This run uses the ASAP7 PDK with modified .lib files. The gates' delay, capacitance and power values were changed, so the results differ from those of the original ASAP7. The other PDK files (.lef, .gds, wire RC) are unchanged.

$ cat config.mk
export PLATFORM = asap7
export DESIGN_NAME = if_fetch_unit_flat
export DESIGN_NICKNAME = d
export VERILOG_FILES = /design/src/rtl/if_fetch_unit_if.sv /design/src/rtl/if_fetch_unit.sv /design/src/flat_wrapper.sv
export SDC_FILE = /design/constraint.sdc
export NUM_CORES = 1
export LEC_CHECK = 0
export BUFFER_PORTS_ARGS = -buffer_cell BUFx2_ASAP7_75t_R
export CORE_ASPECT_RATIO = 1.5
export CORE_MARGIN = 1
export CORE_UTILIZATION = 60
export CORNER = TC
export CTS_BUF_LIST = BUFx16f_ASAP7_75t_R
export CTS_CLUSTER_SIZE = 40
export DETAILED_ROUTE_END_ITERATION = 7
export HOLD_SLACK_MARGIN = 2.0
export PLACE_DENSITY = 0.83
export SLEW_MARGIN = 15
export SYNTH_ARGS = -nofsm -noshare
export SYNTH_HDL_FRONTEND = slang
export SYNTH_SLANG_ARGS = --single-unit
export TC_NLDM_LIB_FILES = /design/modified/asap7sc7p5t_AO_RVT_TT_nldm_211120.lib /design/modified/asap7sc7p5t_INVBUF_RVT_TT_nldm_220122.lib /design/modified/asap7sc7p5t_OA_RVT_TT_nldm_211120.lib /design/modified/asap7sc7p5t_SIMPLE_RVT_TT_nldm_211120.lib /design/modified/asap7sc7p5t_SEQ_RVT_TT_nldm_220123.lib
$ cat constraint.sdc
# times in ps, capacitances in fF
create_clock -name clk -period 520 [get_ports clk]
set_input_delay 52 -clock clk [delete_from_list [all_inputs] [get_ports clk]]
set_output_delay 52 -clock clk [all_outputs]
set_load 2 [all_outputs]
$ cat src/rtl/if_fetch_unit_if.sv
// Instruction-memory request/acknowledge bus between the fetch stage and imem.
interface if_fetch_unit_if #(
  parameter int unsigned PC_WIDTH    = 32,
  parameter int unsigned INSTR_WIDTH = 32
);
  logic                   imem_req;
  logic [PC_WIDTH-1:0]    imem_addr;
  logic                   imem_ack;
  logic [INSTR_WIDTH-1:0] imem_rdata;

  modport master (
    output imem_req,
    output imem_addr,
    input  imem_ack,
    input  imem_rdata
  );

  modport slave (
    input  imem_req,
    input  imem_addr,
    output imem_ack,
    output imem_rdata
  );
endinterface

$ cat src/rtl/if_fetch_unit.sv
// Instruction fetch stage: owns the PC, fetches over imem req/ack, prefetch FIFO, stall and redirect.
// Define FETCH_PERF_CNT_EN to add the perf_bubble_cnt output (saturating IF bubble counter).
module if_fetch_unit #(
  parameter int unsigned         PC_WIDTH    = 32,
  parameter int unsigned         INSTR_WIDTH = 32,
  parameter logic [PC_WIDTH-1:0] RESET_PC    = {PC_WIDTH{1'b0}},
  parameter int unsigned         FIFO_DEPTH  = 2
) (
  input  logic                   clk,
  input  logic                   rst_n,
  if_fetch_unit_if.master        imem,
  input  logic                   ID_STALL,
  input  logic                   redirect_en,
  input  logic [PC_WIDTH-1:0]    redirect_pc,
  output logic [INSTR_WIDTH-1:0] IF_INSTRUCTION,
  output logic [PC_WIDTH-1:0]    IF_PC,
  output logic                   IF_VALID
`ifdef FETCH_PERF_CNT_EN
  ,
  output logic [31:0]            perf_bubble_cnt
`endif
);

  localparam int unsigned         PTR_W    = (FIFO_DEPTH > 1) ? $clog2(FIFO_DEPTH) : 1;
  localparam int unsigned         CNT_W    = PTR_W + 1;
  localparam logic [CNT_W-1:0]    CNT_FULL = CNT_W'(FIFO_DEPTH);
  localparam logic [CNT_W-1:0]    CNT_ZERO = {CNT_W{1'b0}};
  localparam logic [PTR_W-1:0]    PTR_ZERO = {PTR_W{1'b0}};
  localparam logic [PTR_W-1:0]    PTR_ONE  = PTR_W'(1'b1);
  localparam logic [PC_WIDTH-1:0] PC_STEP  = PC_WIDTH'(3'd4);
  localparam logic [PC_WIDTH-1:0] PC_ALIGN = ~PC_WIDTH'(2'b11);

  typedef enum logic [1:0] {
    ST_IDLE  = 2'd0,
    ST_FETCH = 2'd1,
    ST_HOLD  = 2'd2,
    ST_DRAIN = 2'd3
  } state_t;

  state_t                 state_r;
  state_t                 state_next_s;
  logic [PC_WIDTH-1:0]    pc_r;
  logic [PC_WIDTH-1:0]    drain_addr_r;
  logic [PC_WIDTH-1:0]    fifo_pc_r    [FIFO_DEPTH];
  logic [INSTR_WIDTH-1:0] fifo_instr_r [FIFO_DEPTH];
  logic [PTR_W-1:0]       wr_ptr_r;
  logic [PTR_W-1:0]       rd_ptr_r;
  logic [CNT_W-1:0]       count_r;
  logic [CNT_W-1:0]       count_after_s;
  logic                   ack_s;
  logic                   push_s;
  logic                   pop_s;
  logic                   if_valid_s;
  logic                   imem_req_s;
  logic [PC_WIDTH-1:0]    imem_addr_s;
  logic [PC_WIDTH-1:0]    redirect_target_s;

  // FIFO push/pop qualification; redirect overrides both
  always_comb begin
    ack_s             = imem.imem_ack;
    redirect_target_s = redirect_pc & PC_ALIGN;
    if_valid_s        = (count_r != CNT_ZERO) && !redirect_en;
    pop_s             = if_valid_s && !ID_STALL;
    push_s            = (state_r == ST_FETCH) && ack_s && !redirect_en;
    count_after_s     = count_r + CNT_W'(push_s) - CNT_W'(pop_s);
  end

  // FSM state register
  always_ff @(posedge clk or negedge rst_n) begin
    if (!rst_n) begin
      state_r <= ST_IDLE;
    end else begin
      state_r <= state_next_s;
    end
  end

  // FSM next-state logic
  always_comb begin
    state_next_s = state_r;
    case (state_r)
      ST_IDLE: begin
        state_next_s = ST_FETCH;
      end
      ST_FETCH: begin
        if (redirect_en) begin
          state_next_s = ack_s ? ST_FETCH : ST_DRAIN;
        end else if (ack_s && (count_after_s == CNT_FULL)) begin
          state_next_s = ST_HOLD;
        end else begin
          state_next_s = ST_FETCH;
        end
      end
      ST_HOLD: begin
        if (redirect_en || (count_after_s != CNT_FULL)) begin
          state_next_s = ST_FETCH;
        end else begin
          state_next_s = ST_HOLD;
        end
      end
      ST_DRAIN: begin
        if (ack_s) begin
          state_next_s = ST_FETCH;
        end else begin
          state_next_s = ST_DRAIN;
        end
      end
      default: begin
        state_next_s = ST_IDLE;
      end
    endcase
  end

  // FSM outputs and IF/ID presentation (bubble reads as all-zero)
  always_comb begin
    imem_req_s  = 1'b0;
    imem_addr_s = pc_r;
    case (state_r)
      ST_FETCH: begin
        imem_req_s  = 1'b1;
        imem_addr_s = pc_r;
      end
      ST_DRAIN: begin
        imem_req_s  = 1'b1;
        imem_addr_s = drain_addr_r;
      end
      default: begin
        imem_req_s  = 1'b0;
        imem_addr_s = pc_r;
      end
    endcase
    if (if_valid_s) begin
      IF_VALID       = 1'b1;
      IF_INSTRUCTION = fifo_instr_r[rd_ptr_r];
      IF_PC          = fifo_pc_r[rd_ptr_r];
    end else begin
      IF_VALID       = 1'b0;
      IF_INSTRUCTION = {INSTR_WIDTH{1'b0}};
      IF_PC          = {PC_WIDTH{1'b0}};
    end
  end

  assign imem.imem_req  = imem_req_s;
  assign imem.imem_addr = imem_addr_s;

  // PC, drain address and FIFO bookkeeping
  always_ff @(posedge clk or negedge rst_n) begin
    if (!rst_n) begin
      pc_r         <= RESET_PC;
      drain_addr_r <= RESET_PC;
      wr_ptr_r     <= PTR_ZERO;
      rd_ptr_r     <= PTR_ZERO;
      count_r      <= CNT_ZERO;
    end else if (redirect_en) begin
      pc_r     <= redirect_target_s;
      wr_ptr_r <= PTR_ZERO;
      rd_ptr_r <= PTR_ZERO;
      count_r  <= CNT_ZERO;
      // The unacked request keeps its original address on the bus until it drains
      if ((state_r == ST_FETCH) && !ack_s) begin
        drain_addr_r <= pc_r;
      end else begin
        drain_addr_r <= drain_addr_r;
      end
    end else begin
      if (push_s) begin
        pc_r     <= pc_r + PC_STEP;
        wr_ptr_r <= wr_ptr_r + PTR_ONE;
      end else begin
        pc_r     <= pc_r;
        wr_ptr_r <= wr_ptr_r;
      end
      if (pop_s) begin
        rd_ptr_r <= rd_ptr_r + PTR_ONE;
      end else begin
        rd_ptr_r <= rd_ptr_r;
      end
      count_r <= count_after_s;
    end
  end

  // FIFO storage; entries are only observed while count_r is non-zero
  always_ff @(posedge clk) begin
    if (push_s) begin
      fifo_pc_r[wr_ptr_r]    <= pc_r;
      fifo_instr_r[wr_ptr_r] <= imem.imem_rdata;
    end
  end

`ifdef FETCH_PERF_CNT_EN
  logic [31:0] perf_cnt_r;

  // Saturating count of bubble cycles once fetching has started
  always_ff @(posedge clk or negedge rst_n) begin
    if (!rst_n) begin
      perf_cnt_r <= 32'd0;
    end else if ((state_r != ST_IDLE) && !if_valid_s && (perf_cnt_r != 32'hFFFF_FFFF)) begin
      perf_cnt_r <= perf_cnt_r + 32'd1;
    end else begin
      perf_cnt_r <= perf_cnt_r;
    end
  end

  assign perf_bubble_cnt = perf_cnt_r;
`endif

endmodule

$ cat src/flat_wrapper.sv
// flat-port wrapper written by rule: the top's interface ports become plain ports
module if_fetch_unit_flat 
#(
  parameter int unsigned         PC_WIDTH    = 32,
  parameter int unsigned         INSTR_WIDTH = 32,
  parameter logic [PC_WIDTH-1:0] RESET_PC    = {PC_WIDTH{1'b0}},
  parameter int unsigned         FIFO_DEPTH  = 2
)
  (clk, rst_n, ID_STALL, redirect_en, redirect_pc, IF_INSTRUCTION, IF_PC, IF_VALID, imem_imem_req, imem_imem_addr, imem_imem_ack, imem_imem_rdata);
  if_fetch_unit_if #(.PC_WIDTH(PC_WIDTH), .INSTR_WIDTH(INSTR_WIDTH)) imem_i ();
  input  logic clk;
  input  logic rst_n;
  input  logic ID_STALL;
  input  logic redirect_en;
  input  logic [PC_WIDTH-1:0] redirect_pc;
  output logic [INSTR_WIDTH-1:0] IF_INSTRUCTION;
  output logic [PC_WIDTH-1:0] IF_PC;
  output logic IF_VALID;
  output wire logic [$bits(imem_i.imem_req)-1:0] imem_imem_req;
  output wire logic [$bits(imem_i.imem_addr)-1:0] imem_imem_addr;
  input wire logic [$bits(imem_i.imem_ack)-1:0] imem_imem_ack;
  input wire logic [$bits(imem_i.imem_rdata)-1:0] imem_imem_rdata;
  assign imem_imem_req = imem_i.imem_req;
  assign imem_imem_addr = imem_i.imem_addr;
  assign imem_i.imem_ack = imem_imem_ack;
  assign imem_i.imem_rdata = imem_imem_rdata;
  if_fetch_unit #(.PC_WIDTH(PC_WIDTH), .INSTR_WIDTH(INSTR_WIDTH), .RESET_PC(RESET_PC), .FIFO_DEPTH(FIFO_DEPTH)) u_core (.clk(clk), .rst_n(rst_n), .imem(imem_i), .ID_STALL(ID_STALL), .redirect_en(redirect_en), .redirect_pc(redirect_pc), .IF_INSTRUCTION(IF_INSTRUCTION), .IF_PC(IF_PC), .IF_VALID(IF_VALID));
endmodule
$ cat asap7_excerpts/config.mk
# Excerpt of asap7/config.mk
# A value set with ?= is a default, which the design's own settings replace.
export DONT_USE_CELLS          = *x1p*_ASAP7* *xp*_ASAP7*
export DONT_USE_CELLS          += SDF* ICG*
export IO_PLACER_H             ?= M4
export IO_PLACER_V             ?= M5
export MIN_ROUTING_LAYER       ?= M2
export MIN_CLK_ROUTING_LAYER   ?= M4
export MAX_ROUTING_LAYER       ?= M7
$ cat asap7_excerpts/tech.lef
# Excerpt of asap7/lef/asap7_tech_1x_201209.lef
LAYER M2
  TYPE ROUTING ;
  DIRECTION HORIZONTAL ;
  WIDTH 0.018 ;
  PITCH 0.045 0.036 ;
END M2
LAYER M3
  TYPE ROUTING ;
  DIRECTION VERTICAL ;
  PITCH 0.036 ;
  WIDTH 0.018 ;
END M3
LAYER M4
  TYPE ROUTING ;
  DIRECTION HORIZONTAL ;
  PITCH 0.048 ;
  WIDTH 0.024 ;
END M4
LAYER M5
  TYPE ROUTING ;
  DIRECTION VERTICAL ;
  PITCH 0.048 ;
  WIDTH 0.024 ;
END M5
LAYER M6
  TYPE ROUTING ;
  DIRECTION HORIZONTAL ;
  PITCH 0.064 ;
  WIDTH 0.032 ;
END M6
LAYER M7
  TYPE ROUTING ;
  DIRECTION VERTICAL ;
  PITCH 0.064 ;
  WIDTH 0.032 ;
  TYPE ROUTING ;
  DIRECTION VERTICAL ;
END M7
# Excerpt of asap7/lef/asap7sc7p5t_28_R_1x_220121a.lef
SITE asap7sc7p5t
  CLASS CORE ;
  SIZE 0.054 BY 0.270 ;
END asap7sc7p5t
$ cat asap7_excerpts/setRC.tcl
# Excerpt of asap7/setRC.tcl
# kohm/um and fF/um, for estimates until the routed wires are extracted.
set_layer_rc -layer M2 -resistance 4.62311E-02 -capacitance 1.84542E-01
set_layer_rc -layer M3 -resistance 3.63251E-02 -capacitance 1.53955E-01
set_layer_rc -layer M4 -resistance 2.03083E-02 -capacitance 1.89434E-01
set_layer_rc -layer M5 -resistance 1.93005E-02 -capacitance 1.71593E-01
set_layer_rc -layer M6 -resistance 1.18619E-02 -capacitance 1.76146E-01
set_layer_rc -layer M7 -resistance 1.25311E-02 -capacitance 1.47030E-01
set_wire_rc -signal -resistance 3.23151E-02 -capacitance 1.73323E-01
set_wire_rc -clock -resistance 5.13971E-02 -capacitance 1.44549E-01
$ cat asap7_excerpts/modified/cells.lib
/* modified .lib (not the original values) */
/* An excerpt, not the whole library; the values are the modified ones that the flow read. It holds,
   for a selection of cell families, the type with the most instances after synthesis (run 1). Some
   cells of the worst setup path after layout (run 1) are included. Delay tables are given for some
   arcs of that path, cut to the rows and columns near its slews and loads. Of an arc's conditions,
   only those that set its delay on the path are kept. The other tables are samples, cut to their
   first index points. Units and nominal conditions, the same in each file, are given once. Other
   cells, attributes and tables are omitted. */
/* /design/modified/asap7sc7p5t_AO_RVT_TT_nldm_211120.lib (modified) */
library (asap7sc7p5t_AO_RVT_TT_nldm_211120) {
  delay_model : table_lookup;
  capacitive_load_unit (1,ff);
  leakage_power_unit : "1pW";
  time_unit : "1ps";
  voltage_unit : "1V";
  input_threshold_pct_fall : 50;
  input_threshold_pct_rise : 50;
  nom_voltage : 0.7;
  output_threshold_pct_fall : 50;
  output_threshold_pct_rise : 50;
  slew_lower_threshold_pct_fall : 10;
  slew_lower_threshold_pct_rise : 10;
  slew_upper_threshold_pct_fall : 90;
  slew_upper_threshold_pct_rise : 90;
  lu_table_template (delay_template_7x7_x1) {
    variable_1 : input_net_transition;
    variable_2 : total_output_net_capacitance;
  }
  cell (AO21x1_ASAP7_75t_R) {
    area : 0.08748;
    leakage_power () {
      value : 149.24;
    }
    pin (Y) {
      direction : output;
      function : "(A1 * A2) + (B)";
    }
    pin (A1) {
      direction : input;
      capacitance : 0.539344;
    }
    pin (A2) {
      direction : input;
      capacitance : 0.552919;
    }
    pin (B) {
      direction : input;
      capacitance : 0.553615;
    }
  }
  cell (AOI21x1_ASAP7_75t_R) {
    area : 0.11664;
    pin (Y) {
      direction : output;
      function : "(!A1 * !B) + (!A2 * !B)";
      timing () {
        related_pin : "B";
        timing_sense : negative_unate;
        timing_type : combinational;
        when : "(A1 * !A2)";
        cell_fall (delay_template_7x7_x1) {
          index_1 ("5, 10, 20, 40");
          index_2 ("0.72, 1.44");
          values ( \
            "5.82172, 7.48135", \
            "7.33134, 8.9855", \
            "9.52758, 11.7216", \
            "12.4923, 15.5752" \
          );
        }
      }
    }
    pin (A1) {
      direction : input;
      capacitance : 1.07914;
    }
    pin (A2) {
      direction : input;
      capacitance : 0.93439;
    }
    pin (B) {
      direction : input;
      capacitance : 1.10034;
    }
  }
}
/* /design/modified/asap7sc7p5t_INVBUF_RVT_TT_nldm_220122.lib (modified) */
library (asap7sc7p5t_INVBUF_RVT_TT_nldm_211120) {
  lu_table_template (delay_template_7x7_x1) {
    variable_1 : input_net_transition;
    variable_2 : total_output_net_capacitance;
  }
  power_lut_template (power_template_7x7_x1) {
    variable_1 : input_transition_time;
    variable_2 : total_output_net_capacitance;
  }
  cell (BUFx2_ASAP7_75t_R) {
    area : 0.0729;
    leakage_power () {
      value : 259.209;
    }
    pin (Y) {
      direction : output;
      function : "A";
      timing () {
        related_pin : "A";
        timing_sense : positive_unate;
        timing_type : combinational;
        cell_fall (delay_template_7x7_x1) {
          index_1 ("20, 40");
          index_2 ("1.44, 2.88, 5.76");
          values ( \
            "25.741, 28.9646, 34.5767", \
            "32.693, 36.0953, 41.8022" \
          );
        }
      }
      internal_power () {
        related_pin : "A";
        rise_power (power_template_7x7_x1) {
          index_1 ("5, 10, 20");
          index_2 ("1.44, 2.88, 5.76");
          values ( \
            "0.165103, 0.172999, 0.180129", \
            "0.161641, 0.168881, 0.176955", \
            "0.154433, 0.159055, 0.164239" \
          );
        }
      }
    }
    pin (A) {
      direction : input;
      capacitance : 0.368653;
    }
  }
  cell (INVx1_ASAP7_75t_R) {
    area : 0.04374;
    leakage_power () {
      value : 64.9717;
    }
    pin (Y) {
      direction : output;
      function : "!A";
      timing () {
        related_pin : "A";
        timing_sense : negative_unate;
        timing_type : combinational;
        cell_rise (delay_template_7x7_x1) {
          index_1 ("5, 10, 20");
          index_2 ("0.72, 1.44, 2.88");
          values ( \
            "4.14429, 5.90475, 9.3453", \
            "5.21962, 6.96954, 10.3877", \
            "6.95592, 9.16116, 12.6988" \
          );
        }
      }
    }
    pin (A) {
      direction : input;
      capacitance : 0.508341;
    }
  }
}
/* /design/modified/asap7sc7p5t_OA_RVT_TT_nldm_211120.lib (modified) */
library (asap7sc7p5t_OA_RVT_TT_nldm_211120) {
  lu_table_template (delay_template_7x7_x1) {
    variable_1 : input_net_transition;
    variable_2 : total_output_net_capacitance;
  }
  cell (OA211x2_ASAP7_75t_R) {
    area : 0.11664;
    leakage_power () {
      value : 358.088;
    }
    pin (Y) {
      direction : output;
      function : "(A1 * B * C) + (A2 * B * C)";
      timing () {
        related_pin : "A1";
        timing_sense : positive_unate;
        timing_type : combinational;
        cell_rise (delay_template_7x7_x1) {
          index_1 ("5, 10, 20");
          index_2 ("1.44, 2.88, 5.76");
          values ( \
            "17.453, 20.2305, 24.8679", \
            "18.3877, 21.1688, 25.8007", \
            "20.4411, 23.2121, 27.8303" \
          );
        }
      }
    }
    pin (A1) {
      direction : input;
      capacitance : 0.429521;
    }
    pin (A2) {
      direction : input;
      capacitance : 0.454879;
    }
    pin (B) {
      direction : input;
      capacitance : 0.346555;
    }
    pin (C) {
      direction : input;
      capacitance : 0.35592;
    }
  }
}
/* /design/modified/asap7sc7p5t_SIMPLE_RVT_TT_nldm_211120.lib (modified) */
library (asap7sc7p5t_SIMPLE_RVT_TT_nldm_211120) {
  lu_table_template (delay_template_7x7_x1) {
    variable_1 : input_net_transition;
    variable_2 : total_output_net_capacitance;
  }
  power_lut_template (power_template_7x7_x1) {
    variable_1 : input_transition_time;
    variable_2 : total_output_net_capacitance;
  }
  cell (AND2x2_ASAP7_75t_R) {
    area : 0.08748;
    leakage_power () {
      value : 182.739;
    }
    pin (Y) {
      direction : output;
      function : "(A * B)";
      timing () {
        related_pin : "B";
        timing_sense : positive_unate;
        timing_type : combinational;
        cell_rise (delay_template_7x7_x1) {
          index_1 ("160, 320");
          index_2 ("1.44, 2.88");
          values ( \
            "50.6078, 55.0263", \
            "62.7457, 67.78" \
          );
        }
      }
    }
    pin (A) {
      direction : input;
      capacitance : 0.492993;
    }
    pin (B) {
      direction : input;
      capacitance : 0.536848;
    }
  }
  cell (NAND2x1_ASAP7_75t_R) {
    area : 0.08748;
    leakage_power () {
      value : 120.431;
    }
    pin (Y) {
      direction : output;
      function : "(!A) + (!B)";
      timing () {
        related_pin : "A";
        timing_sense : negative_unate;
        timing_type : combinational;
        cell_rise (delay_template_7x7_x1) {
          index_1 ("5, 10, 20");
          index_2 ("0.72, 1.44, 2.88");
          values ( \
            "8.40545, 10.8065, 15.4895", \
            "9.79493, 12.2747, 16.9421", \
            "12.7581, 15.1911, 19.9164" \
          );
        }
      }
      internal_power () {
        related_pin : "B";
        rise_power (power_template_7x7_x1) {
          index_1 ("5, 10");
          index_2 ("0.72, 1.44, 2.88");
          values ( \
            "0.157055, 0.163302, 0.168363", \
            "0.150876, 0.155771, 0.161433" \
          );
        }
      }
    }
    pin (A) {
      direction : input;
      capacitance : 0.772343;
    }
    pin (B) {
      direction : input;
      capacitance : 0.772458;
    }
  }
  cell (NOR2x1_ASAP7_75t_R) {
    area : 0.08748;
    leakage_power () {
      value : 101.758;
    }
    pin (Y) {
      direction : output;
      function : "(!A * !B)";
      timing () {
        related_pin : "B";
        timing_sense : negative_unate;
        timing_type : combinational;
        cell_rise (delay_template_7x7_x1) {
          index_1 ("40, 80, 160");
          index_2 ("23.04, 46.08");
          values ( \
            "103.335, 190.092", \
            "116.856, 202.647", \
            "143.2, 230.286" \
          );
        }
      }
    }
    pin (A) {
      direction : input;
      capacitance : 0.881197;
    }
    pin (B) {
      direction : input;
      capacitance : 0.895118;
    }
  }
  cell (OR3x1_ASAP7_75t_R) {
    area : 0.08748;
    leakage_power () {
      value : 147.192;
    }
    pin (Y) {
      direction : output;
      function : "(A) + (B) + (C)";
      timing () {
        related_pin : "A";
        timing_sense : positive_unate;
        timing_type : combinational;
        cell_rise (delay_template_7x7_x1) {
          index_1 ("5, 10");
          index_2 ("0.72, 1.44, 2.88");
          values ( \
            "10.3777, 12.7647, 17.3009", \
            "11.6847, 14.0672, 18.6106" \
          );
        }
      }
    }
    pin (A) {
      direction : input;
      capacitance : 0.455462;
    }
    pin (B) {
      direction : input;
      capacitance : 0.425858;
    }
    pin (C) {
      direction : input;
      capacitance : 0.426078;
    }
  }
  cell (TIEHIx1_ASAP7_75t_R) {
    area : 0.04374;
    leakage_power () {
      value : 1.6046;
    }
    pin (H) {
      direction : output;
      function : "1";
    }
  }
  cell (XOR2x2_ASAP7_75t_R) {
    area : 0.16038;
    leakage_power () {
      value : 272.796;
    }
    pin (Y) {
      direction : output;
      function : "(A * !B) + (!A * B)";
      timing () {
        related_pin : "A";
        timing_sense : positive_unate;
        timing_type : combinational;
        when : "!B";
        cell_rise (delay_template_7x7_x1) {
          index_1 ("5, 10");
          index_2 ("1.44, 2.88");
          values ( \
            "18.3659, 21.4806", \
            "19.3276, 22.4403" \
          );
        }
      }
    }
    pin (A) {
      direction : input;
      capacitance : 0.782711;
    }
    pin (B) {
      direction : input;
      capacitance : 0.826226;
    }
  }
}
/* /design/modified/asap7sc7p5t_SEQ_RVT_TT_nldm_220123.lib (modified) */
library (asap7sc7p5t_SEQ_RVT_TT_nldm_220123) {
  lu_table_template (delay_template_7x7) {
    variable_1 : input_net_transition;
    variable_2 : total_output_net_capacitance;
  }
  power_lut_template (passive_power_template_7x1) {
    variable_1 : input_transition_time;
  }
  cell (DFFASRHQNx1_ASAP7_75t_R) {
    area : 0.37908;
    pin (QN) {
      direction : output;
      function : "IQN";
      timing () {
        related_pin : "CLK";
        timing_sense : non_unate;
        timing_type : rising_edge;
        cell_fall (delay_template_7x7) {
          index_1 ("5, 10, 20");
          index_2 ("5.76, 11.52, 23.04");
          values ( \
            "51.613, 65.4464, 90.2637", \
            "52.7197, 66.5562, 91.3709", \
            "54.8721, 68.7098, 93.5251" \
          );
        }
      }
    }
    pin (CLK) {
      direction : input;
      capacitance : 0.333287;
    }
    pin (D) {
      direction : input;
      capacitance : 0.404409;
    }
    pin (RESETN) {
      direction : input;
      capacitance : 0.532649;
    }
    pin (SETN) {
      direction : input;
      capacitance : 0.777204;
    }
    ff (IQN,IQNN) {
      clear : "!SETN";
      clocked_on : "CLK";
      next_state : "!D";
      preset : "!RESETN";
    }
  }
  cell (DFFHQNx1_ASAP7_75t_R) {
    area : 0.2916;
    leakage_power () {
      value : 360.687;
    }
    pin (QN) {
      direction : output;
      function : "IQN";
    }
    pin (CLK) {
      direction : input;
      capacitance : 0.34181;
      internal_power () {
        when : "(!D * !QN)";
        fall_power (passive_power_template_7x1) {
          index_1 ("5, 10, 20");
          values ( \
            "0.4935, 0.490548, 0.485475" \
          );
        }
      }
    }
    pin (D) {
      direction : input;
      capacitance : 0.402352;
    }
    ff (IQN,IQNN) {
      clocked_on : "CLK";
      next_state : "!D";
    }
  }
}
# results with the modified .lib
==> Word-level counts from Yosys, hierarchy flattened <==
Memory sizes are Yosys's and may differ from the RTL's.
Cells that the tools add are included.
{ "op_classes": {"add_sub_neg": 5, "n_mul": 0, "div_mod_pow": 0, "magnitude_cmp": 0, "eq_ne": 5, "shifts": 0, "n_mux": 19, "bitwise": 0, "reduce_logical": 16} }
{ "op_table": {"columns": ["op", "count"], "rows": [
  ["32-bit two-way mux", 5],
  ["32-bit by 3-bit adder with 32-bit output, second input constant", 1],
  ["2-bit two-way mux", 5],
  ["1-bit two-way mux", 8],
  ["2-bit one-hot mux with 4 select lines", 1],
  ["2-bit == test, second input constant", 3],
  ["1-bit logical AND", 6],
  ["2-bit nonzero test", 3],
  ["1-bit zero test", 3],
  ["1-bit adder, second input constant", 2],
  ["2-bit by 1-bit adder with 2-bit output", 1],
  ["2-bit by 1-bit == test with 1-bit output, second input constant", 1],
  ["2-bit zero test", 1],
  ["2-bit != test, second input constant", 1],
  ["2-bit AND reduction", 1],
  ["2-bit OR reduction", 1],
  ["2-bit by 1-bit subtractor with 2-bit output", 1],
  ["1-bit logical OR", 1]
]} }
{ "totals": {"reg_bits": 70, "latch_bits": 0, "ramBits": 128, "romBits": 0, "in_bits": 69, "out_inout_bits": 98, "wordCells": 53, "mem_count": 2} }
{ "memory_table": {"columns": ["name", "words", "width", "read_ports", "rd_clocked_by_memory_dff", "write_ports", "line_no", "rtl"], "rows": [
  ["u_core.fifo_instr_r", 2, 32, 1, 0, 1, "if_fetch_unit.sv:45", "logic [INSTR_WIDTH-1:0] fifo_instr_r [FIFO_DEPTH];"],
  ["u_core.fifo_pc_r", 2, 32, 1, 0, 1, "if_fetch_unit.sv:44", "logic [PC_WIDTH-1:0] fifo_pc_r [FIFO_DEPTH];"]
]} }

==> Longest topological paths before layout <==
Gate-level depths: netlist (run 1).
{ "depth": {"word_depth": 10, "depth_mapped": 8, "mapped_depth_nobuf": 5} }

==> Least setup slack after synthesis (run 1) <==
No wires, ideal clock.
{ "synth_path": {"path_type": "input to output", "start": "in redirect_en", "end": "out IF_PC[22]", "arrival_time_ps": 206.1, "t_required_ps": 468.0, "setup_slack_ps": 261.9, "stages": 7, "path_buffers": 4, "path_cell_list": "BUFx2 INVx1 BUFx2 OA21x2 BUFx2 OA211x2 BUFx2"} }
{ "synth_between": {"elab_chain_cells": 3} }
{ "synth_rtl": {"columns": ["item", "line_no", "rtl"], "rows": [
  ["from (decl)", "flat_wrapper.sv:14", "input logic redirect_en;"],
  ["1-bit zero test", "if_fetch_unit.sv:62", "if_valid_s = (count_r != CNT_ZERO) && !redirect_en;"],
  ["1-bit logical AND", "if_fetch_unit.sv:62", null],
  ["32-bit two-way mux", "if_fetch_unit.sv:131", "if (if_valid_s) begin"],
  ["to (decl)", "flat_wrapper.sv:17", "output logic [PC_WIDTH-1:0] IF_PC;"]
]} }
No other way between the ends.

==> Final worst setup path (run 1) <==
{ "layout_path": {"start": "reg u_core.state_r[0]", "end": "out imem_imem_addr[31]"} }
{ "layout_between": {"elab_chain_cells": 2} }
{ "layout_rtl": {"columns": ["item", "line_no", "rtl"], "rows": [
  ["from (decl)", "if_fetch_unit.sv:40", "state_t state_r;"],
  ["from (signal assigned)", "if_fetch_unit.sv:73", "state_r <= state_next_s;"],
  ["2-bit == test", "if_fetch_unit.sv:117", "case (state_r)"],
  ["32-bit two-way mux", "if_fetch_unit.sv:117", null],
  ["to (decl)", "flat_wrapper.sv:20", "output wire logic [$bits(imem_i.imem_addr)-1:0] imem_imem_addr;"]
]} }
No other way between the ends.

==> Cells and area after synthesis (run 1), for the excerpt's cell types <==
{ "synth_cells_by_type": {"columns": ["lib_cell", "count", "area_um2"], "rows": [
  ["BUFx2", 158, 11.518],
  ["DFFHQNx1", 124, 36.158],
  ["NAND2x1", 108, 9.448],
  ["AO21x1", 87, 7.611],
  ["AOI21x1", 84, 9.798],
  ["AND2x2", 78, 6.823],
  ["INVx1", 75, 3.280],
  ["DFFASRHQNx1", 66, 25.019],
  ["OA211x2", 63, 7.348],
  ["NOR2x1", 33, 2.887],
  ["OR3x1", 19, 1.662],
  ["XOR2x2", 12, 1.925],
  ["TIEHIx1", 1, 0.044],
  ["other types (24)", 205, 21.783],
  ["total", 1113, 145.304]
]} }

==> Worst setup path after layout (run 1), arc by arc <==
Loads are pin plus wire capacitance. Wire resistance can move a delay away from a plain table lookup.
{ "layout_path_start": {"path_type": "register to output", "launch_clk_at_ps": 57.3} }
{ "layout_path_arcs": {"columns": ["lib_cell", "pins", "edge_in_out", "input_wire_delay_ps", "input_slew_ps", "fanout", "output_load_fF", "cell_delay_ps"], "rows": [
  ["DFFASRHQNx1", "CLK -> QN", "rise -> fall", 0.0, 11.7, 10, 6.39, 54.3],
  ["NOR2x1", "B -> Y", "fall -> rise", 0.7, 40.1, 32, 24.28, 105.6],
  ["AND2x2", "B -> Y", "rise -> rise", 4.1, 218.0, 1, 1.16, 54.1],
  ["AOI21x1", "B -> Y", "rise -> fall", 0.1, 18.5, 1, 1.09, 10.2],
  ["BUFx2", "A -> Y", "fall -> fall", 0.2, 24.3, 1, 2.17, 28.8]
]} }
{ "layout_capture": {"arrival_time_ps": 315.5, "t_required_ps": 468.0, "setup_slack_ps": 152.5} }

# results with the modified .lib
==> metrics.txt, run 1 <==
top cell type's share of synthesized area between 20% and 30%; register area share after synthesis a little over two fifths; dpl hpwl between 1500 and 2000 um; CTS Root Cell BUFx16f; M4 routed WL between 200 and 300 um; DRT antenna net count 0; clk sink count 190; wire per inst 2.02 um; setup TNS 0 ps; nets@finish about 1.3k; GRT overflow 0; Mapped Cells between 1k and 1.5k; HP Class input port to register; Synth Register Bits 190; Die W 14.7 um; crit path DAT 315 ps; Tmin final between 300 and 400 ps; worst skew pair latency 58 ps; post-synth cell types 37; fmax approximately 2.7 GHz; std cell rows 70; Fin. Hold Viols 0; Hold Buf Count CTS 0; cts repair resizes 0; final setup skew between 5 and 6 ps; PwrDens approximately 8900 mW/mm2; die height between 20 and 25 um; First-pass DRT Iterations 4; Critical Path Fanout Max 32; Initial Util approximately three fifths; Core Area 239 um2; Slew @ Worst Pin between 200 and 250 ps; largest net degree at the start of global routing 67; Setup crit end kind output port; DR WL M3 1410 um; Antenna Cells 0; DRT Wirelength 2720 um; Synth warnings 1; io pins approximately 170; RePlAce Congestion 0.542; synth top area cells DFFHQNx1 25%, DFFASRHQNx1 17%, BUFx2 7.9%; Post-CTS Setup Bufs 0; # DRC 0; Slew Viols, Final 0; PortBufs between 150 and 200; critical path type register to output port; clk buf depth 2; initial drt markers 219; final setup violation count 0; Worst Setup Start Kind register; All-Layer GR Usage a little over a tenth; leakage roughly 210 nW; Synth area leader DFFHQNx1; Worst slew margin between 30% and 40%; first-pass GRT wire length ~4300 um; vias per cell ~7; worst endpoint required time about 470 ps; Syn-to-layout area delta 9.48%; period utilization 70.7%; DRT M2 WL 959 um; RSZ-0062 raised after global routing false; H-Tree Depth 4; Clock transition at path regs between 10 and 15 ps; worst vdd ir between 0.002 and 0.003 V; CTS buffer count 17; layout cell share with drive strength beyond 1 34.7%; Total Power between 1 and 1.5 mW; syn avg cell area 0.131 um2; status finished clean; via count slightly below 10k; vias in the first global route roughly 9.0k; Mapped Area 145 um2; Die ar. 310 um2; CTS tree done; # Max-Cap Violations 0
==> through the flow <==
step	worst slack [ps]	instance area (um2)	cells	util, %	hold slack (ps)
after floorplan	262	148	1181	-	33.4
after global placement	125	151	1312	63.3	34.2
after detailed placement	122	151	1312	63.3	34.6
after CTS	151	158	1344	66.3	11.1
after global routing	138	159	1346	66.6	9.54
final	153	159	1346	66.6	12.9
==> cells in the mapped netlist, drive strengths merged <==
| cell type | n |
|---|---|
| BUF | 179 |
| DFFHQN | 124 |
| NAND2 | 108 |
| AO21 | 89 |
| AOI21 | 84 |
| AND2 | 78 |
| INV | 76 |
| DFFASRHQN | 66 |
| AND3 | 64 |
| OA211 | 63 |
| OA21 | 40 |
| NOR2 | 33 |
| OR3 | 19 |
| OR4 | 15 |
| OR2 | 12 |
| XOR2 | 12 |
| XNOR2 | 11 |
| OAI21 | 10 |
| OR5 | 10 |
| AND4 | 4 |
| AO221 | 3 |
| NOR3 | 3 |
| AND5 | 2 |
| AO22 | 2 |
| AO32 | 1 |
| AOI211 | 1 |
| AOI22 | 1 |
| NAND3 | 1 |
| TIEHI | 1 |
| TIELO | 1 |
==> registers in the layout, indices dropped and copies added, names as in the netlist <==
register,cells
u_core.pc_r,30
u_core.state_r,2
u_core.fifo_instr_r,64
u_core.drain_addr_r,30
u_core.fifo_pc_r,60
u_core.rd_ptr_r,1
u_core.count_r,2
u_core.wr_ptr_r,1
==> worst paths after layout <==
kind	startpoint	end	slack, ps	depth (start not counted)
max reg2reg	u_core.state_r[0]	u_core.fifo_instr_r[0][29]	161	6
max	u_core.state_r[0]	imem_imem_addr[31]	153	4
min reg2reg	u_core.fifo_pc_r[0][15]	u_core.fifo_pc_r[0][15]	34	1
min in group asynchronous	rst_n	u_core.drain_addr_r[13]	23	2
max in group asynchronous	rst_n	u_core.drain_addr_r[21]	452	2
min	redirect_pc[19]	u_core.pc_r[19]	13	3
==> logic make-up (layout without fill, tap and decap cells) <==
kind of cell | after synthesis | in the layout | share of synthesized area (%)
buffers and inverters | 255 | 280 | 12.1
AOI/OAI and AO/OA | 294 | 294 | 21.6
other | 2 | 70 | 0.0602
xor gates and xnor gates | 23 | 23 | 2.54
DFF | 190 | 190 | 42.1
and+or+nand+nor | 349 | 349 | 21.7
==> layout make-up <==
class / instances / area, um2
inverters: 76 / 3.34
clock buffers: 20 / 6.42
tie cells: 70 / 3.06
fillers: 1280 / 79.7
multi-input cells: 666 / 66.5
flip-flops and latches: 190 / 61.2
clock inverters: 12 / 0.744
repair buffers: 172 / 13.8
well taps: 140 / 4.08
==> layout by cell type (no fill, tap or decap), types with 3 or more instances in the layout <==
cell	n
DFFASRHQNx1	66
OA21x2	40
OR2x2	12
BUFx2	160
OR5x1	10
OAI21x1	10
TIEHIx1	66
AO21x1	87
INVx3	4
AND3x1	64
XNOR2x2	11
XOR2x2	12
OR3x1	19
NOR3x1	3
TIELOx1	4
AND2x2	78
DFFHQNx1	124
BUFx16f	22
AND4x1	3
AOI21x1	84
OR4x1	15
INVx1	80
NOR2x1	33
OA211x2	63
NAND2x1	108
AO221x1	3
BUFx6f	10
==> power breakdown <==
group | switching (mW) | total [mW] | internal, mW
clock network | 0.136 | 0.389 | 0.253
registers | 0.0921 | 0.666 | 0.574
logic | 0.178 | 0.355 | 0.177
total | 0.406 | 1.41 | 1.00
==> worst max-delay path, stage by stage, from the launching register on <==
cell         delay, ps
DFFASRHQNx1         54
NOR2x1             106
AND2x2              54
AOI21x1             10
BUFx2               29
==> layer usage <==
metal / global-route usage, % / part of all wire, %
M2: 23.2 / 35
M3: 22.9 / 52
M4: 3.11 / 9.6
M5: 2.90 / 3.2
M6: 0 / 0
M7: 0 / 0
(Power assumes the default switching activity.)
==> run 2: changes to the inputs <==
--- a/config.mk
+++ b/config.mk
@@ -8,13 +8,13 @@
 export BUFFER_PORTS_ARGS = -buffer_cell BUFx2_ASAP7_75t_R
 export CORE_ASPECT_RATIO = 1.5
 export CORE_MARGIN = 1
-export CORE_UTILIZATION = 60
+export CORE_UTILIZATION = 58
 export CORNER = TC
 export CTS_BUF_LIST = BUFx16f_ASAP7_75t_R
 export CTS_CLUSTER_SIZE = 40
 export DETAILED_ROUTE_END_ITERATION = 7
 export HOLD_SLACK_MARGIN = 2.0
-export PLACE_DENSITY = 0.83
+export PLACE_DENSITY = 0.81
 export SLEW_MARGIN = 15
 export SYNTH_ARGS = -nofsm -noshare
 export SYNTH_HDL_FRONTEND = slang
==> constraint.sdc (replaced) <==
# times in ps, capacitances in fF
create_clock -name clk -period 371 [get_ports clk]
set_input_delay 37.1 -clock clk [delete_from_list [all_inputs] [get_ports clk]]
set_output_delay 37.1 -clock clk [all_outputs]
set_load 2 [all_outputs]
# results with the modified .lib
==> metrics.txt, run 2 (same netlist as run 1, synthesis figures left out) <==
status finished clean; worst vdd ir 0.00363 V; final setup violation count 0; fmax ~3.0 GHz; DRT Wirelength approximately 2700 um; GRT overflow 0; io pins ~170; Slew @ Worst Pin 188 ps; DRT antenna net count 0; Worst Setup Start Kind register; Slowest cell on crit path NOR2x1; die height 21.4 um; CTS buffer count 17; RSZ-0062 raised after global routing false; Initial Util about 59%; via count 9626; HP Class input port to register; M4 routed WL ~210 um; Hold Path Origin imem_imem_rdata[14]; CP Launch Point u_core.state_r[0]; Critical Path Fanout Max 17; Hold Buf Count CTS 10; CTS Root Cell BUFx16f; Final Worst Setup Slack between 30 and 40 ps; Most flops, register u_core.fifo_instr_r; First-pass DRT Iterations 4; H-Tree Depth 4; worst endpoint required time 334 ps; max reg flops between 60 and 70; first-pass GRT wire length 4280 um; dpl cells around 1.3k; # DRC 0; Die W 14.9 um; Core Area 246 um2; Antenna Cells 0; worst skew pair latency between 50 and 60 ps; leakage 213 nW; worst hold endpoint u_core.fifo_instr_r[0][14]; # Max-Cap Violations 0; slowest stage delay, CP a little over 60 ps; layout cell share with drive strength beyond 1 36.2%; setup TNS 0 ps; FF-to-FF Start u_core.state_r[0]; Slew Viols, Final 0; PwrDens between 10000 and 15000 mW/mm2; final setup skew between 5 and 6 ps; wire per inst between 1.5 and 2 um; vias in the first global route about 9k; cts repair resizes 0; CTS tree done; std cell rows a little over 70; Syn-to-layout area delta 10.7%; Worst slew margin 41.1%; critical path depth 5; CP Cell Sequence NOR2x1 > BUFx6f > AND2x2 > AOI21x1 > BUFx2; Tmin final around 330 ps; path depth of the worst reg2reg path 5; Fin. Hold Viols 0; PortBufs 160; Clock transition at path regs 14 ps; DR WL M3 1390 um; pre-CTS setup slack approximately 74 ps; Post-CTS Setup Bufs 0; clk buf depth 2; clk sink count 190; critical path type register to output port; hold slack 4.75 ps; largest net degree at the start of global routing 77; Setup crit end kind output port; Total Power ~2 mW; initial drt markers 248; largest registers u_core.fifo_instr_r (64), u_core.fifo_pc_r (60); Die ar. 319 um2; crit path DAT 294 ps; commonest non-fill, non-tap cells in the layout 174 x BUFx2, 124 x DFFHQNx1, 108 x NAND2x1; nets@finish between 1k and 1.5k; commonest non-fill, non-tap cell in the layout BUFx2; vias per cell between 7 and 8; All-Layer GR Usage 10.3%; dpl hpwl about 1900 um; reg-to-reg endpoint u_core.fifo_instr_r[1][27]; Worst Hold Depth 2; Crit path max-delay family simple AND/OR/NAND/NOR gates; Finished Layout Cells ~1.4k; crit path buf inv count 2; period utilization between 80% and 90%; reg2reg setup slack 92 ps; DRT M2 WL ~1000 um; RePlAce Congestion approximately 0.55
-- run 2: worst max path at each step --
| stage | end | slack (ps) |
|---|---|---|
| 2_1_floorplan | u_core.pc_r[30] | 131 |
| 3_3_place_gp | u_core.fifo_instr_r[1][23] | 74 |
| 3_5_place_dp | u_core.fifo_instr_r[1][20] | 74 |
| 4_1_cts | imem_imem_addr[9] | 44 |
| 5_1_grt | imem_imem_addr[9] | 33 |
| 6_report | imem_imem_addr[9] | 40 |
-- run 2: routing by layer --
layer  part of all wire (%)  global-route usage (%)
M5                      3.4                    3.13
M2                       37                    22.1
M4                      7.9                    3.02
M7                        0                       0
M3                       52                    21.7
M6                        0                       0
-- run 2: metrics by stage --
step	utilization (%)	cell area, um2
detailed placement	61.8	152
CTS	64.9	160
global route	65.3	161
floorplan	-	148
global placement	61.8	152
finish	65.3	161
-- run 2: report_power, final --
part / total (mW) / switching [mW] / internal [mW]
registers: 0.924 / 0.120 / 0.805
logic: 0.511 / 0.258 / 0.253
clock network: 0.519 / 0.195 / 0.324
-- run 2: area by class of cell --
type | count | area, um2
fill | 1327 | 85.5
multi-input combinational | 666 | 66.5
tie | 70 | 3.06
sequential | 190 | 61.2
clock buffer | 18 | 5.77
inverter | 76 | 3.34
timing repair buffer | 193 | 15.8
clock inverter | 14 | 1.04
tap | 142 | 4.14
